<file path="config.mk">
export PLATFORM = ihp-sg13g2
export DESIGN_NAME = fifo_control_flat
export DESIGN_NICKNAME = d
export VERILOG_FILES = /design/src/rtl/fifo_control_if.sv /design/src/rtl/fifo_control.sv /design/src/flat_wrapper.sv
export SDC_FILE = /design/constraint.sdc
export NUM_CORES = 1
export LEC_CHECK = 0
export BUFFER_PORTS_ARGS = -buffer_cell sg13g2_buf_2
export CAP_MARGIN = 10
export CORE_AREA = 18 18 81 84
export DETAILED_ROUTE_END_ITERATION = 16
export DIE_AREA = 0 0 99 102
export HOLD_SLACK_MARGIN = 0.1
export SLEW_MARGIN = 20
export SYNTH_ARGS = -nofsm -noshare
export SYNTH_HDL_FRONTEND = slang
export SYNTH_SLANG_ARGS = --single-unit
</file>
<file path="constraint.sdc">
create_clock -name clk -period 0.9 [get_ports clk]
set_input_delay 0 -clock clk [delete_from_list [all_inputs] [get_ports clk]]
set_output_delay 0 -clock clk [all_outputs]
set_load 0.01 [all_outputs]
</file>
<file path="src/rtl/fifo_control_if.sv">
// Request/status bundle between a FIFO controller and its users.
// The slave side is the controller; the master side issues push/pop and sets thresholds.
interface fifo_control_if #(
  parameter int address_width = 3
);
  logic                     push;
  logic                     pop;
  logic [address_width:0]   almost_full_thr;
  logic [address_width:0]   almost_empty_thr;
  logic                     wr_enable;
  logic                     rd_enable;
  logic [address_width-1:0] wr_ptr;
  logic [address_width-1:0] rd_ptr;
  logic                     valid_out;
  logic [address_width:0]   fill_level;
  logic                     fifo_full;
  logic                     fifo_empty;
  logic                     almost_full;
  logic                     almost_empty;
  logic                     fifo_error;

  modport master (
    output push, pop, almost_full_thr, almost_empty_thr,
    input  wr_enable, rd_enable, wr_ptr, rd_ptr, valid_out, fill_level,
    input  fifo_full, fifo_empty, almost_full, almost_empty, fifo_error
  );

  modport slave (
    input  push, pop, almost_full_thr, almost_empty_thr,
    output wr_enable, rd_enable, wr_ptr, rd_ptr, valid_out, fill_level,
    output fifo_full, fifo_empty, almost_full, almost_empty, fifo_error
  );
endinterface

</file>
<file path="src/rtl/fifo_control.sv">
// Pointer and flag controller for one FIFO memory: gates push/pop into memory strobes,
// keeps read/write pointers and an explicit fill count, and latches over/underflow.
module fifo_control #(
  parameter int address_width = 3
) (
  input logic           clk,
  input logic           reset,
  fifo_control_if.slave bus
);
  localparam int                     DEPTH_I = 2 ** address_width;
  localparam logic [address_width:0] DEPTH   = (address_width + 1)'(DEPTH_I);

  logic [address_width-1:0] r_wr_ptr;
  logic [address_width-1:0] r_rd_ptr;
  logic [address_width:0]   r_fill_level;
  logic                     r_valid_out;
  logic                     r_fifo_error;

  logic w_full;
  logic w_empty;
  logic w_wr_en;
  logic w_rd_en;
  logic w_overflow;
  logic w_underflow;

  assign w_full      = (r_fill_level == DEPTH);
  assign w_empty     = (r_fill_level == '0);
  // Rejected requests are gated here, so they can never disturb pointers or level.
  assign w_wr_en     = bus.push & ~w_full;
  assign w_rd_en     = bus.pop & ~w_empty;
  assign w_overflow  = bus.push & w_full;
  assign w_underflow = bus.pop & w_empty;

  always_ff @(posedge clk) begin
    if (reset) begin
      r_wr_ptr     <= '0;
      r_rd_ptr     <= '0;
      r_fill_level <= '0;
      r_valid_out  <= 1'b0;
      r_fifo_error <= 1'b0;
    end else begin
      if (w_wr_en) r_wr_ptr <= r_wr_ptr + address_width'(1);
      if (w_rd_en) r_rd_ptr <= r_rd_ptr + address_width'(1);
      case ({w_wr_en, w_rd_en})
        2'b10:   r_fill_level <= r_fill_level + (address_width + 1)'(1);
        2'b01:   r_fill_level <= r_fill_level - (address_width + 1)'(1);
        default: r_fill_level <= r_fill_level;
      endcase
      r_valid_out  <= w_rd_en;
      r_fifo_error <= r_fifo_error | w_overflow | w_underflow;
    end
  end

  assign bus.wr_enable    = w_wr_en;
  assign bus.rd_enable    = w_rd_en;
  assign bus.wr_ptr       = r_wr_ptr;
  assign bus.rd_ptr       = r_rd_ptr;
  assign bus.valid_out    = r_valid_out;
  assign bus.fill_level   = r_fill_level;
  assign bus.fifo_full    = w_full;
  assign bus.fifo_empty   = w_empty;
  assign bus.almost_full  = (r_fill_level >= bus.almost_full_thr);
  assign bus.almost_empty = (r_fill_level <= bus.almost_empty_thr);
  assign bus.fifo_error   = r_fifo_error;
endmodule
</file>
<file path="src/flat_wrapper.sv">
// flat-port wrapper written by rule: the top's interface ports become plain ports
module fifo_control_flat 
#(
  parameter int address_width = 3
)
  (clk, reset, bus_push, bus_pop, bus_almost_full_thr, bus_almost_empty_thr, bus_wr_enable, bus_rd_enable, bus_wr_ptr, bus_rd_ptr, bus_valid_out, bus_fill_level, bus_fifo_full, bus_fifo_empty, bus_almost_full, bus_almost_empty, bus_fifo_error);
  fifo_control_if #(.address_width(address_width)) bus_i ();
  input logic clk;
  input logic reset;
  input wire logic [$bits(bus_i.push)-1:0] bus_push;
  input wire logic [$bits(bus_i.pop)-1:0] bus_pop;
  input wire logic [$bits(bus_i.almost_full_thr)-1:0] bus_almost_full_thr;
  input wire logic [$bits(bus_i.almost_empty_thr)-1:0] bus_almost_empty_thr;
  output wire logic [$bits(bus_i.wr_enable)-1:0] bus_wr_enable;
  output wire logic [$bits(bus_i.rd_enable)-1:0] bus_rd_enable;
  output wire logic [$bits(bus_i.wr_ptr)-1:0] bus_wr_ptr;
  output wire logic [$bits(bus_i.rd_ptr)-1:0] bus_rd_ptr;
  output wire logic [$bits(bus_i.valid_out)-1:0] bus_valid_out;
  output wire logic [$bits(bus_i.fill_level)-1:0] bus_fill_level;
  output wire logic [$bits(bus_i.fifo_full)-1:0] bus_fifo_full;
  output wire logic [$bits(bus_i.fifo_empty)-1:0] bus_fifo_empty;
  output wire logic [$bits(bus_i.almost_full)-1:0] bus_almost_full;
  output wire logic [$bits(bus_i.almost_empty)-1:0] bus_almost_empty;
  output wire logic [$bits(bus_i.fifo_error)-1:0] bus_fifo_error;
  assign bus_i.push = bus_push;
  assign bus_i.pop = bus_pop;
  assign bus_i.almost_full_thr = bus_almost_full_thr;
  assign bus_i.almost_empty_thr = bus_almost_empty_thr;
  assign bus_wr_enable = bus_i.wr_enable;
  assign bus_rd_enable = bus_i.rd_enable;
  assign bus_wr_ptr = bus_i.wr_ptr;
  assign bus_rd_ptr = bus_i.rd_ptr;
  assign bus_valid_out = bus_i.valid_out;
  assign bus_fill_level = bus_i.fill_level;
  assign bus_fifo_full = bus_i.fifo_full;
  assign bus_fifo_empty = bus_i.fifo_empty;
  assign bus_almost_full = bus_i.almost_full;
  assign bus_almost_empty = bus_i.almost_empty;
  assign bus_fifo_error = bus_i.fifo_error;
  fifo_control #(.address_width(address_width)) u_core (.clk(clk), .reset(reset), .bus(bus_i));
endmodule
</file>
<file path="ihp-sg13g2_excerpts/config.mk">
# Excerpt of ihp-sg13g2/config.mk
# A value set with ?= is a default, which the design's own settings replace.
export DONT_USE_CELLS += \
sg13g2_lgcp_1 \
sg13g2_sighold \
sg13g2_slgcp_1 \
sg13g2_dfrbp_2
export IO_PLACER_V ?= Metal2
export IO_PLACER_H ?= Metal3
export CORE_MARGIN ?= 17.5
export PLACE_DENSITY ?= 0.65
export MIN_ROUTING_LAYER    ?= Metal2
export MAX_ROUTING_LAYER    ?= Metal5
</file>
<file path="ihp-sg13g2_excerpts/tech.lef">
# Excerpt of ihp-sg13g2/lef/sg13g2_tech.lef
LAYER Metal2
  TYPE ROUTING ;
  DIRECTION VERTICAL ;
  PITCH 0.48 ;
  WIDTH 0.20 ;
END Metal2
LAYER Metal3
  TYPE ROUTING ;
  DIRECTION HORIZONTAL ;
  PITCH 0.42 ;
  WIDTH 0.20 ;
END Metal3
LAYER Metal4
  TYPE ROUTING ;
  DIRECTION VERTICAL ;
  PITCH 0.48 ;
  WIDTH 0.20 ;
END Metal4
LAYER Metal5
  TYPE ROUTING ;
  DIRECTION HORIZONTAL ;
  PITCH 0.42 ;
  WIDTH 0.20 ;
END Metal5
# Excerpt of ihp-sg13g2/lef/sg13g2_stdcell.lef
SITE CoreSite
  CLASS CORE ;
  SIZE 0.48 BY 3.78 ;
END CoreSite
</file>
<file path="ihp-sg13g2_excerpts/setRC.tcl">
# Excerpt of ihp-sg13g2/setRC.tcl
# kohm/um and pF/um, for estimates until the routed wires are extracted.
set_layer_rc -layer Metal2 -resistance 2.53519E-03 -capacitance 1.69121E-04
set_layer_rc -layer Metal3 -resistance 1.54329E-03 -capacitance 1.82832E-04
set_layer_rc -layer Metal4 -resistance 6.31424E-04 -capacitance 1.66454E-04
set_layer_rc -layer Metal5 -resistance 6.84051E-04 -capacitance 8.57431E-05
set_wire_rc -signal -resistance 2.07259E-03 -capacitance 1.73072E-04
set_wire_rc -clock -resistance 2.48603E-03 -capacitance 1.44812E-04
</file>
<file path="ihp-sg13g2_excerpts/cells.lib">
/* Excerpt of the cell library that the flow read, with its values unchanged. Cells: for some kinds
   of gate, the type with the most instances after synthesis (run 1). Some cells of the worst setup
   path after synthesis (run 1) are included. Some of that path's arcs have their delay table, in
   full. The other tables are samples, cut to their first index points. Other cells, attributes and
   tables are omitted. */
/* ihp-sg13g2/lib/sg13g2_stdcell_typ_1p20V_25C.lib */
library (sg13g2_stdcell_typ_1p20V_25C) {
  delay_model : table_lookup;
  capacitive_load_unit (1,pf);
  leakage_power_unit : "1pW";
  time_unit : "1ns";
  voltage_unit : "1V";
  nom_temperature : 25;
  nom_voltage : 1.2;
  operating_conditions (sg13g2_stdcell_typ_1p20V_25C) {
    process : 1;
    temperature : 25;
    voltage : 1.2;
  }
  power_lut_template (POWER_7x7ds1) {
    variable_1 : input_transition_time;
    variable_2 : total_output_net_capacitance;
  }
  lu_table_template (TIMING_DELAY_7x7ds1) {
    variable_1 : input_net_transition;
    variable_2 : total_output_net_capacitance;
  }
  power_lut_template (passive_POWER_7x1ds1) {
    variable_1 : input_transition_time;
  }
  cell (sg13g2_a21oi_1) {
    area : 9.072;
    cell_leakage_power : 114.477;
    pin (Y) {
      direction : "output";
      function : "!((A1*A2)+B1)";
      max_capacitance : 0.3;
      internal_power () {
        related_pin : "B1";
        rise_power (POWER_7x7ds1) {
          index_1 ("0.0186, 0.0966");
          index_2 ("0.001, 0.0234");
          values ( \
            "0.00220478, 0.00264468", \
            "0.00214634, 0.00240001" \
          );
        }
      }
    }
    pin (A1) {
      direction : "input";
      capacitance : 0.00301392;
    }
    pin (A2) {
      direction : "input";
      capacitance : 0.00304949;
    }
    pin (B1) {
      direction : "input";
      capacitance : 0.00287829;
    }
  }
  cell (sg13g2_a21oi_2) {
    area : 14.5152;
    pin (Y) {
      direction : "output";
      function : "!((A1*A2)+B1)";
      max_capacitance : 0.6;
      timing () {
        related_pin : "A1";
        timing_sense : negative_unate;
        timing_type : combinational;
        cell_rise (TIMING_DELAY_7x7ds1) {
          index_1 ("0.0186, 0.0966, 0.174, 0.3294, 0.6408, 1.263, 2.5074");
          index_2 ("0.001, 0.0468, 0.078, 0.1296, 0.216, 0.36, 0.6");
          values ( \
            "0.0426892, 0.17852, 0.269002, 0.418546, 0.668609, 1.08553, 1.78121", \
            "0.0672979, 0.210893, 0.301835, 0.45173, 0.702437, 1.11971, 1.81559", \
            "0.0802396, 0.238021, 0.330107, 0.480263, 0.7311, 1.14825, 1.84389", \
            "0.0951889, 0.285704, 0.384, 0.537452, 0.789222, 1.20678, 1.90207", \
            "0.110399, 0.361723, 0.476112, 0.64425, 0.905577, 1.32634, 2.02224", \
            "0.124845, 0.46811, 0.612654, 0.813549, 1.10723, 1.55231, 2.25791", \
            "0.1438, 0.608124, 0.804323, 1.06648, 1.4228, 1.93615, 2.69882" \
          );
        }
      }
    }
    pin (A1) {
      direction : "input";
      capacitance : 0.00581304;
    }
    pin (A2) {
      direction : "input";
      capacitance : 0.00608028;
    }
    pin (B1) {
      direction : "input";
      capacitance : 0.00564011;
    }
  }
  cell (sg13g2_dfrbpq_1) {
    area : 48.9888;
    cell_leakage_power : 510.516;
    pin (Q) {
      direction : "output";
      function : "IQ";
      max_capacitance : 0.3;
      timing () {
        related_pin : "CLK";
        timing_sense : non_unate;
        timing_type : rising_edge;
        cell_fall (TIMING_DELAY_7x7ds1) {
          index_1 ("0.0186, 0.0966, 0.174, 0.3294, 0.6408, 1.263, 2.5074");
          index_2 ("0.001, 0.0234, 0.039, 0.0648, 0.108, 0.18, 0.3");
          values ( \
            "0.154285, 0.209118, 0.243731, 0.300859, 0.396453, 0.555453, 0.820278", \
            "0.191894, 0.246853, 0.281603, 0.338701, 0.434144, 0.593605, 0.857955", \
            "0.217177, 0.272107, 0.306819, 0.363899, 0.459339, 0.618299, 0.883161", \
            "0.253708, 0.308658, 0.343414, 0.400468, 0.495945, 0.654813, 0.919667", \
            "0.304544, 0.359502, 0.394272, 0.451322, 0.546755, 0.705678, 0.97054", \
            "0.373717, 0.428682, 0.463415, 0.520528, 0.615938, 0.774976, 1.03977", \
            "0.460282, 0.51517, 0.549932, 0.607023, 0.702482, 0.861511, 1.12629" \
          );
        }
      }
    }
    pin (CLK) {
      direction : "input";
      capacitance : 0.00276968;
      internal_power () {
        rise_power (passive_POWER_7x1ds1) {
          index_1 ("0.0186, 0.0966");
          values ( \
            "0.0110468, 0.0106605" \
          );
        }
      }
    }
    pin (D) {
      direction : "input";
      capacitance : 0.00141962;
    }
    pin (RESET_B) {
      direction : "input";
      capacitance : 0.00508666;
    }
    ff (IQ,IQN) {
      clear : "RESET_B'";
      clocked_on : "CLK";
      next_state : "D";
    }
  }
  cell (sg13g2_nor2_1) {
    area : 7.2576;
    cell_leakage_power : 82.9235;
    pin (Y) {
      direction : "output";
      function : "!(A+B)";
      max_capacitance : 0.3;
    }
    pin (A) {
      direction : "input";
      capacitance : 0.00304068;
    }
    pin (B) {
      direction : "input";
      capacitance : 0.00291906;
    }
  }
  cell (sg13g2_nor3_2) {
    area : 16.3296;
    pin (Y) {
      direction : "output";
      function : "!(A+B+C)";
      max_capacitance : 0.6;
      timing () {
        related_pin : "C";
        timing_sense : negative_unate;
        timing_type : combinational;
        cell_rise (TIMING_DELAY_7x7ds1) {
          index_1 ("0.0186, 0.0966, 0.174, 0.3294, 0.6408, 1.263, 2.5074");
          index_2 ("0.001, 0.0468, 0.078, 0.1296, 0.216, 0.36, 0.6");
          values ( \
            "0.0462979, 0.253526, 0.390759, 0.617562, 0.997037, 1.62928, 2.68308", \
            "0.0695274, 0.282839, 0.420789, 0.648393, 1.02916, 1.66096, 2.71514", \
            "0.0837911, 0.313448, 0.451341, 0.678827, 1.05892, 1.69223, 2.74592", \
            "0.103388, 0.372808, 0.514885, 0.74282, 1.1224, 1.75539, 2.80949", \
            "0.131708, 0.469908, 0.631673, 0.872589, 1.25616, 1.88833, 2.94145", \
            "0.171893, 0.606864, 0.806901, 1.08925, 1.50625, 2.1514, 3.20189", \
            "0.229713, 0.794729, 1.05377, 1.40776, 1.91268, 2.63493, 3.73142" \
          );
        }
      }
    }
    pin (A) {
      direction : "input";
      capacitance : 0.00575969;
    }
    pin (B) {
      direction : "input";
      capacitance : 0.0057518;
    }
    pin (C) {
      direction : "input";
      capacitance : 0.00557185;
    }
  }
}
</file>
# The excerpt's cells in the synthesized netlist (run 1)
[synth_cells_by_type] cell="dfrbpq_1" n=12 area_um2=587.9
[synth_cells_by_type] cell="a21oi_1" n=11 area_um2=99.8
[synth_cells_by_type] cell="nor2_1" n=10 area_um2=72.6
[synth_cells_by_type] cell="a21oi_2" n=3 area_um2=43.5
[synth_cells_by_type] cell="nor3_2" n=1 area_um2=16.3
[synth_cells_by_type] cell="other types (24)" n=62 area_um2=667.7
[synth_cells_by_type] cell="all cells" n=99 area_um2=1487.8

# Worst setup path after synthesis (run 1), arc by arc
# Ideal clock, no wire load.
[synth_path_start] path_kind="register to register" launch_clock_arrival_ns=0.0000
[synth_path_arcs] cell="dfrbpq_1" pins="CLK->Q" edge_in_out="rise->fall" in_slew_ns=0.0000 fanout=3 output_load_pF=0.0321 cell_delay_ns=0.2194 t_out_ns=0.2194
[synth_path_arcs] cell="buf_16" pins="A->X" edge_in_out="fall->fall" in_slew_ns=0.1046 fanout=10 output_load_pF=0.0329 cell_delay_ns=0.1085 t_out_ns=0.3279
[synth_path_arcs] cell="nor3_2" pins="C->Y" edge_in_out="fall->rise" in_slew_ns=0.0251 fanout=4 output_load_pF=0.0179 cell_delay_ns=0.1250 t_out_ns=0.4529
[synth_path_arcs] cell="a21oi_2" pins="A2->Y" edge_in_out="rise->fall" in_slew_ns=0.1510 fanout=3 output_load_pF=0.0107 cell_delay_ns=0.1060 t_out_ns=0.5589
[synth_path_arcs] cell="a21o_1" pins="A2->X" edge_in_out="fall->fall" in_slew_ns=0.0646 fanout=1 output_load_pF=0.0059 cell_delay_ns=0.1331 t_out_ns=0.6920
[synth_path_arcs] cell="a21oi_2" pins="A1->Y" edge_in_out="fall->rise" in_slew_ns=0.0361 fanout=1 output_load_pF=0.0014 cell_delay_ns=0.0494 t_out_ns=0.7414
[synth_path_end] arrival_time_ns=0.7414 required_time_ns=0.7754 slack_ns=0.0340

==> flow_summary.ini, run 1 <==
[routing]
drc_errors = 0
routed_via_density = 5.26
detail-route-antenna-nets = 0
routed_wl_um = 3310
vias = 857
drtPass1Iterations = 3
wl_per_cell_um = 20.3
first_iter_violations = 49

[setup_path]
rrSetupSlack_ps = -60
path_class = register to register
critPathCapture = u_core.bus.fill_level[0]
critPathBufInv = 3
arrival_ps = 1000
cp-startpoint = u_core.bus.fill_level[1]
cp_slowest_cell = dfrbpq_2
startpoint_type = register
cp_cell_sequence = buf_2 > buf_8 > buf_8 > or2_1 > a221oi_1 > o21ai_1 > a21oi_1
required_ps = 940
r2r_cells = 7
r2r-start = u_core.bus.fill_level[1]
end_kind = register
path_depth = 7
slowest_delay_ps = 210
r2r_end = u_core.bus.fill_level[0]
critPathMaxFanout = 3
path_common_cell = buf_8
critPathTopFamily = compound AO/OA/AOI/OAI gates

[yosys]
syn_area_um2 = 1490
synth_flop_cell = dfrbpq_1
synthTopCellsByCount = dfrbpq_1, a21oi_1, nor2_1
synth.avg_cell_area_um2 = 15.0
synth_warnings = 1
synthCells = 99
muxShareOfSynthArea_pct = 1.22
yosysTopAreaCell = dfrbpq_1
synth_xor_area_share_pct = 3.90
synth_compound_area_share_pct = 20.2
yosysSeqAreaShare_pct = 39.5
synth_seq_cells = 12
ys_top_cells_by_area = dfrbpq_1, a21oi_1, a221oi_1
synth_comb_area_leader = simple AND/OR/NAND/NOR gates
synth-simple-area-share_pct = 26.2
synth.distinct_cells = 29
yosysMostFrequentCell = dfrbpq_1
synth_top_cell_area_share_pct = 39.5

[placed_design]
dp_hpwl_um = 2570
place.gp.congestion = 0.511
placed_cells = 144
io_buffers = 29
post_dp_cell_area_um2 = 1850

[sta]
worst_clock_skew_ps = 2.08
setup_viol = 13
drv_fanout = 0
final-max-slew-violation-count = 0
worst_pin_slew_ps = 217
finalHoldViolCount = 0
max-slew-margin-rel_pct = 91.4
layout_setup_ws_ps = -60.6
finalSetupTns_ps = -361
period_share_pct = 107
clock.fmax_mhz = 1040
min_period_ps = 961
grt_setup_unrepaired = yes
hold_ws_ps = 130

[grt]
antenna_found_initial = 0
grt_pass1_wl_um = 5180
grt_max_degree = 9
globalRouteOverflowTotal = 0
groute.usage.overall_pct = 4.62
grt_pass1_vias = 817

[clocking]
ctsRootBufferMaster = buf_2
cts.clk_slew.worst_paths_ps = 60
htreeDepth = 1
clock_latency_ps = 160
clk_path_buf_depth = 2
cts_sinks = 12
cts_buffers = 3
cts_tree = built

[finish]
fill_cells = 242
drive_gt1_share_pct = 35.0
nets = 177
syn_to_final_growth_pct = 42.0
diodes = 0
final_cells = 163
design_area_um2 = 2110

[power]
p_per_area_nw_per_um2 = 582
power_uw = 1230
max-vdd-ir-drop_mv = 3.76
cellLeakagePower_uw = 0.131

[hold_path]
hold_path_class = primary input to register

[status]
violations = setup timing
run_status = finished, violations left

[job]
drv_cap = 0

[die]
die_area_um2 = 10100
n_tap_cell = 0
die_y_um = 102
core_um2 = 4010
die_w_um = 99
initial_core_util_pct = 37.1
rows = 17
io_pins = 30
-- state kept, by name (all words and copies together) (netlist names) --
name	cells
u_core.bus.rd_ptr	3
u_core.bus.fill_level	4
u_core.bus.valid_out	1
u_core.bus.wr_ptr	3
u_core.bus.fifo_error	1
-- through the flow --
step / setup WS [ps] / util [%]
finish: -60.6 / 52.7
global route: -123 / 52.7
CTS: -46.9 / 50.2
global placement: 51.0 / 46.2
floorplan: 34.0 / -
detailed placement: 15.6 / 46.2
-- metal layers --
metal   track usage [%]  vias to the layer above  routed length (um)
Metal1                -                      465                   -
Metal2             12.8                      386                1930
Metal3             6.35                        6                1370
Metal4                0                        0                  16
Metal5                0                        -                   0
-- worst min-delay path by stage --
stage | from | cells past startpoint | to | slack [ps]
CTS | bus_pop | 3 | u_core.bus.fill_level[0] | 110
global placement | bus_almost_full_thr[3] | 3 | bus_almost_full | 190
global route | bus_push | 4 | u_core.bus.fill_level[1] | 140
detailed placement | bus_almost_full_thr[3] | 3 | bus_almost_full | 190
finish | bus_push | 4 | u_core.bus.fill_level[1] | 130
floorplan | reset | 1 | u_core.bus.fill_level[1] | 60
-- kinds of logic after synthesis --
kind of cell,Yosys count
and+or+nand+nor,42
AOI/OAI and AO/OA,27
DFF,12
buffers and inverters,12
xor gates and xnor gates,4
muxes,1
other,1
-- report_power, final --
part | switching [uW] | internal (uW)
registers | 15.7 | 758
logic | 129 | 156
clock network | 104 | 66.8
-- layout by cell type (no fill, tap or decap), types with 3 or more instances in the layout --
| cell | instances |
|---|---|
| buf_8 | 7 |
| a21oi_1 | 10 |
| nor2_1 | 9 |
| a221oi_1 | 6 |
| dfrbpq_1 | 9 |
| o21ai_1 | 5 |
| nor2b_1 | 3 |
| tiehi | 12 |
| nand2b_1 | 6 |
| buf_1 | 14 |
| inv_1 | 6 |
| a21oi_2 | 4 |
| buf_2 | 36 |
| dfrbpq_2 | 3 |
| nand2_1 | 7 |
-- worst reg2reg max path, delay by kind of cell (launching register included) --
kind	cells	stage delay [ps]
flops	1	210
buf+inv	3	230
compound gates	3	300
simple gates	1	100
-- timing repair --
action | 4_1_cts | 5_1_grt
setup endpoints to repair | 4 | 17
hold buffers | 1 | 0
endpoints found under the hold margin | 7 | 0
gates resized for setup | 7 | 10
setup buffers | 10 | 5
pin swaps | 7 | 12
-- area by class of cell --
class                      count  area [um^2]  area share, %
inverter                       7         39.9           1.89
timing repair buffer          55          582           27.6
multi-input combinational     74          782           37.0
clock buffer                   3         27.2           1.29
sequential                    12          593           28.1
tie                           12         87.1           4.12
Power figures use the tool's default switching activity.
==> run 2: changes to the inputs <==
--- a/config.mk
+++ b/config.mk
@@ -5,6 +5,7 @@
 export SDC_FILE = /design/constraint.sdc
 export NUM_CORES = 1
 export LEC_CHECK = 0
+export ABC_AREA = 1
 export BUFFER_PORTS_ARGS = -buffer_cell sg13g2_buf_2
 export CAP_MARGIN = 10
 export CORE_AREA = 18 18 81 84
==> run 2 against run 1 <==
Compared with the run above: the run still ends with setup timing unresolved; fmax fell by 14%; register-to-register slack got worse by 160 ps; die area did not move; clock skew rose by 1.3 ps; setup slack got worse by 160 ps; sequential share of layout area fell by 1.1 points.
==> flow_summary.ini, run 2 <==
[status]
run_status = finished, violations left
violations = setup timing

[finish]
fill_cells = 252
design_area_um2 = 2200
largest_reg_flops = 4
final_common_cell = buf_2
syn_to_final_growth_pct = 61.1
seqCellArea_um2 = 595
drive_gt1_share_pct = 46.0
final_cell_mix = buf_2, buf_1, tiehi, nand2_2
nets = 189
multiInputGateArea_um2 = 704
diodes = 0
fin_util_pct = 54.9

[yosys]
ys_top_cells_by_area = dfrbpq_1, nand2_1, inv_1
synth.avg_cell_area_um2 = 13.9
synth_seq_cells = 12
yosysSeqAreaShare_pct = 43.0
yosysTopAreaCell = dfrbpq_1
synth_top_cell_area_share_pct = 43.0
synth_warnings = 1
synth.distinct_cells = 23
synthCells = 98
yosysMostFrequentCell = inv_1
syn_area_um2 = 1370
synth_flop_cell = dfrbpq_1
synthTopCellsByCount = inv_1, dfrbpq_1, nand2_1

[clocking]
cts.clk_slew.worst_paths_ps = 70
htreeDepth = 1
clock_latency_ps = 170
clk_path_buf_depth = 2
cts_tree = built
cts_sinks = 12
cts_buffers = 3
ctsRootBufferMaster = buf_2

[placed_design]
place_ws_ps = -198
post_dp_cell_area_um2 = 1860
place.gp.congestion = 0.501
dp_hpwl_um = 2480
io_buffers = 29

[setup_path]
startpoint_type = register
end_kind = register
critPathMaxFanout = 4
arrival_ps = 1190
critPathBufInv = 1
slowest_delay_ps = 200
path_class = register to register
cp_slowest_cell = dfrbpq_2
cp_cell_sequence = nor2_2 > buf_1 > nand2_2 > nor2b_2 > nor2b_2 > nand2_2 > nand2_2 > a21oi_2 > nor2b_2 > nor2b_1 > nand2_1 > nand2_1 > nor2b_1
critPathTopFamily = simple AND/OR/NAND/NOR gates
required_ps = 970

[power]
cell_internal_pwr_uw = 1570
clockPowerShare_pct = 8.1
pwr-share-comb_pct = 50.7
p_per_area_nw_per_um2 = 1040
max-vdd-ir-drop_mv = 9.69
netSwitchingFraction_pct = 31.7
power_frac_seq_pct = 41.2
cellLeakagePower_uw = 0.124
p_switching_uw = 730

[die]
die_area_um2 = 10100
die_w_um = 99
core_um2 = 4010
rows = 17
die_y_um = 102
initial_core_util_pct = 34.1
io_pins = 30
n_tap_cell = 0

[routing]
wl_metal4_um = 36
wl_metal3_um = 1350
drtPass1Iterations = 3
first_iter_violations = 33
detail-route-antenna-nets = 0
wl_per_cell_um = 18.2
metal2_length_um = 1810
vias = 807
drc_errors = 0
routed_wl_um = 3210
routed_via_density = 4.59

[grt]
groute.usage.overall_pct = 4.66
antenna_found_initial = 0
grt_max_degree = 9
grt_pass1_vias = 896
grt_pass1_wl_um = 5250
globalRouteOverflowTotal = 0

[sta]
setup_viol = 13
worst_clock_skew_ps = 3.39
worst_pin_slew_ps = 203
finalSetupTns_ps = -1600
layout_setup_ws_ps = -220
period_share_pct = 124
min_period_ps = 1120
final-max-slew-violation-count = 0
max-slew-margin-rel_pct = 91.9
clock.fmax_mhz = 893
finalHoldViolCount = 0
drv_fanout = 0
grt_setup_unrepaired = yes

[hold_path]
hold_path_class = primary input to register

[job]
drv_cap = 0
-- run 2: cell count changes after synthesis, moves of 5 or more --
cell      delta
a221oi_1     -5
nand2_2      +5
a21oi_1      -5
inv_1        +8
nand2b_1     -6
-- run 2: layer usage --
metal	share of wire, %	GRT usage (%)	up-vias
Metal3	42	7.17	5
Metal2	57	11.9	333
Metal5	0	0	-
Metal4	1.1	0	0
Metal1	-	-	469
-- run 2: stage by stage --
step                      power (uW)  instances  hold WS, ps
final                           2300        176          136
after global routing            2460        176          138
after CTS                       2180        173         66.1
after detailed placement        1850        158          231
after global placement          1830        158          233
after floorplan                 1470        109         86.0
-- run 2: worst reg2reg max path, stage delays in order, from the launching register on --
cell and delay, ps:
dfrbpq_2 200, nor2_2 80, buf_1 90, nand2_2 40, nor2b_2 60, nor2b_2 50, nand2_2 70, nand2_2 70
a21oi_2 110, nor2b_2 50, nor2b_1 60, nand2_1 70, nand2_1 40, nor2b_1 40
-- run 2: kinds of logic after synthesis --
| group | share of synthesized area [%] |
|---|---|
| XOR/XNOR | 3.19 |
| flip-flops | 43.0 |
| AND/OR/NAND/NOR | 29.6 |
| AO/OA/AOI/OAI | 14.3 |
| buffers and inverters | 9.30 |
| other | 0.531 |
-- run 2: timing repair --
action,4_1_cts,5_1_grt
resized for setup,25,13
setup buffers,9,6
hold buffers,2,1
setup endpoints to repair,12,17
endpoints found under the hold margin,5,4
pin swaps,10,7
-- run 2: power groups by stage --
| stage | Clock (uW) | Combinational (uW) | Sequential, uW |
|---|---|---|---|
| floorplan | 0 | 475 | 1000 |
| global placement | 0 | 880 | 952 |
| detailed placement | 0 | 896 | 959 |
| CTS | 196 | 1040 | 945 |
| global route | 213 | 1290 | 954 |
| finish | 186 | 1160 | 947 |
-- run 2: final timing paths --
path | end | depth (start not counted) | slack, ps | startpoint
worst max-delay path | u_core.bus.fill_level[3] | 13 | -220 | u_core.bus.fill_level[1]
worst min-delay path | u_core.bus.valid_out | 5 | 140 | bus_pop
worst max register to register | u_core.bus.fill_level[3] | 13 | -220 | u_core.bus.fill_level[1]
worst min register to register | u_core.bus.rd_ptr[2] | 1 | 300 | u_core.bus.rd_ptr[2]
-- run 2: layout make-up --
class	instances	share of cell area [%]
clock buffers	4	1.57
inverters	17	6.02
tie cells	12	3.96
flip-flops and latches	12	27.0
repair buffers	64	29.4
multi-input cells	67	32.0
==> run 3: changes to the inputs <==
--- a/config.mk
+++ b/config.mk
@@ -12,6 +12,7 @@
 export DETAILED_ROUTE_END_ITERATION = 16
 export DIE_AREA = 0 0 99 102
 export HOLD_SLACK_MARGIN = 0.1
+export PLACE_DENSITY = 0.71
 export SLEW_MARGIN = 20
 export SYNTH_ARGS = -nofsm -noshare
 export SYNTH_HDL_FRONTEND = slang
==> run 3 against run 2 <==
Compared with the run above: the flow still finishes with violations (setup timing); critical path type unchanged; sequential share of layout area up 0.97 points; utilization fell by 1.9 points; clock skew rose by 8.3 ps; non-clock buffer count down 6; register-to-register slack better by 20 ps; cell area is 3.5% lower; clock power is 6% lower; hold slack improved by 7.5 ps; combinational power shrank 3%; fmax up 1.8%.
==> flow_summary.ini, run 3 (same netlist as run 2, synthesis figures left out) <==
[status]
run_status = finished, violations left
violations = setup timing

[power]
p_per_area_nw_per_um2 = 1050
p_switching_uw = 723
power_frac_seq_pct = 42.1
power_uw = 2240
cellLeakagePower_uw = 0.127
netSwitchingFraction_pct = 32.3
cell_internal_pwr_uw = 1520
pwr-share-comb_pct = 50.0
max-vdd-ir-drop_mv = 12.1
clockPowerShare_pct = 7.8

[clocking]
clk_path_buf_depth = 2
htreeDepth = 1
clock_latency_ps = 180
cts_sinks = 12
cts_tree = built
cts.clk_slew.worst_paths_ps = 70
cts_buffers = 3
ctsRootBufferMaster = buf_2

[sta]
max-slew-margin-rel_pct = 91.8
hold_ws_ps = 143
period_share_pct = 122
setup_viol = 13
finalHoldViolCount = 0
finalSetupTns_ps = -1750
layout_setup_ws_ps = -200
worst_pin_slew_ps = 206
drv_fanout = 0
worst_clock_skew_ps = 11.6
min_period_ps = 1100
final-max-slew-violation-count = 0
grt_setup_unrepaired = yes
clock.fmax_mhz = 909

[placed_design]
placed_cells = 159
io_buffers = 29
dp_hpwl_um = 2560
place.gp.congestion = 0.481

[die]
die_y_um = 102
initial_core_util_pct = 34.1
n_tap_cell = 0
core_um2 = 4010
die_w_um = 99
rows = 17
die_area_um2 = 10100
io_pins = 30

[grt]
grt_pass1_vias = 857
grt_pass1_wl_um = 5170
globalRouteOverflowTotal = 0
groute.usage.overall_pct = 4.61
grt_max_degree = 9
antenna_found_initial = 0

[finish]
final_cell_mix = buf_2, buf_1, tiehi
final_common_cell = buf_2
nets = 183
diodes = 0
syn_to_final_growth_pct = 55.5
largest_reg_flops = 4
fin_util_pct = 53.0
final_cells = 169
drive_gt1_share_pct = 45.0

[job]
drv_cap = 0

[routing]
first_iter_violations = 39
routed_wl_um = 3380
routed_via_density = 4.88
vias = 825
drc_errors = 0
wl_per_cell_um = 20.0
drtPass1Iterations = 4
detail-route-antenna-nets = 0

[setup_path]
end_kind = register
arrival_ps = 1180
critPathMaxFanout = 4
rrSetupSlack_ps = -200
path_class = register to register
required_ps = 980
startpoint_type = register

[hold_path]
hold_path_class = primary input to register
==> run 3: cell types whose count changed in the layout (fill, tap and decap cells not counted), sizes merged <==
cell,before,now
buf,65,58
==> run 3: worst paths after layout <==
| path | end | start | depth (start not counted) |
|---|---|---|---|
| max | u_core.bus.fill_level[3] | u_core.bus.fill_level[1] | 13 |
| max reg2reg | u_core.bus.fill_level[3] | u_core.bus.fill_level[1] | 13 |
| min | u_core.bus.valid_out | bus_pop | 5 |
| min reg2reg | u_core.bus.rd_ptr[2] | u_core.bus.rd_ptr[2] | 1 |
==> run 3: repair_timing <==
action | in CTS | in global routing
setup buffers | 5 | 5
pin swaps | 1 | 8
endpoints found under the hold margin | 5 | 0
hold buffers | 3 | 0
gates cloned | 0 | 0
resized for setup | 12 | 20
setup endpoints to repair | 13 | 15
==> run 3: layout make-up <==
| cell class | instances | area, um^2 |
|---|---|---|
| flip-flops and latches | 12 | 595 |
| inverters | 17 | 131 |
| repair buffers | 58 | 604 |
| multi-input cells | 67 | 680 |
| fillers | 260 | 1890 |
| clock buffers | 3 | 27.2 |
| tie cells | 12 | 87.1 |
==> run 3: stage by stage <==
step / setup WS (ps) / cell area (um^2)
CTS: -181 / 2000
finish: -200 / 2120
floorplan: -171 / 1460
detailed placement: -167 / 1860
global route: -293 / 2120
global placement: -164 / 1860
==> run 3: critical path, stage by stage (launching register included) <==
cell	delay [ps]
dfrbpq_2	200
nor2_2	80
buf_1	90
nand2_2	50
nor2b_2	70
nor2b_2	60
nand2_2	70
nand2_2	60
a21oi_2	110
nor2b_2	50
nor2b_1	60
nand2_1	50
nand2_1	40
nor2b_1	30
==> run 3: layer usage <==
| layer | global-route usage (%) | routed length [um] |
|---|---|---|
| Metal2 | 11.7 | 1930 |
| Metal3 | 7.17 | 1410 |
| Metal4 | 0 | 34 |
| Metal5 | 0 | 0 |
==> run 3: power groups by stage <==
| stage | clock (uW) | sequential (uW) | combinational (uW) |
|---|---|---|---|
| finish | 175 | 944 | 1120 |
| CTS | 179 | 942 | 952 |
| global placement | 0 | 952 | 876 |
| global route | 205 | 951 | 1230 |
| floorplan | 0 | 1000 | 475 |
| detailed placement | 0 | 956 | 897 |
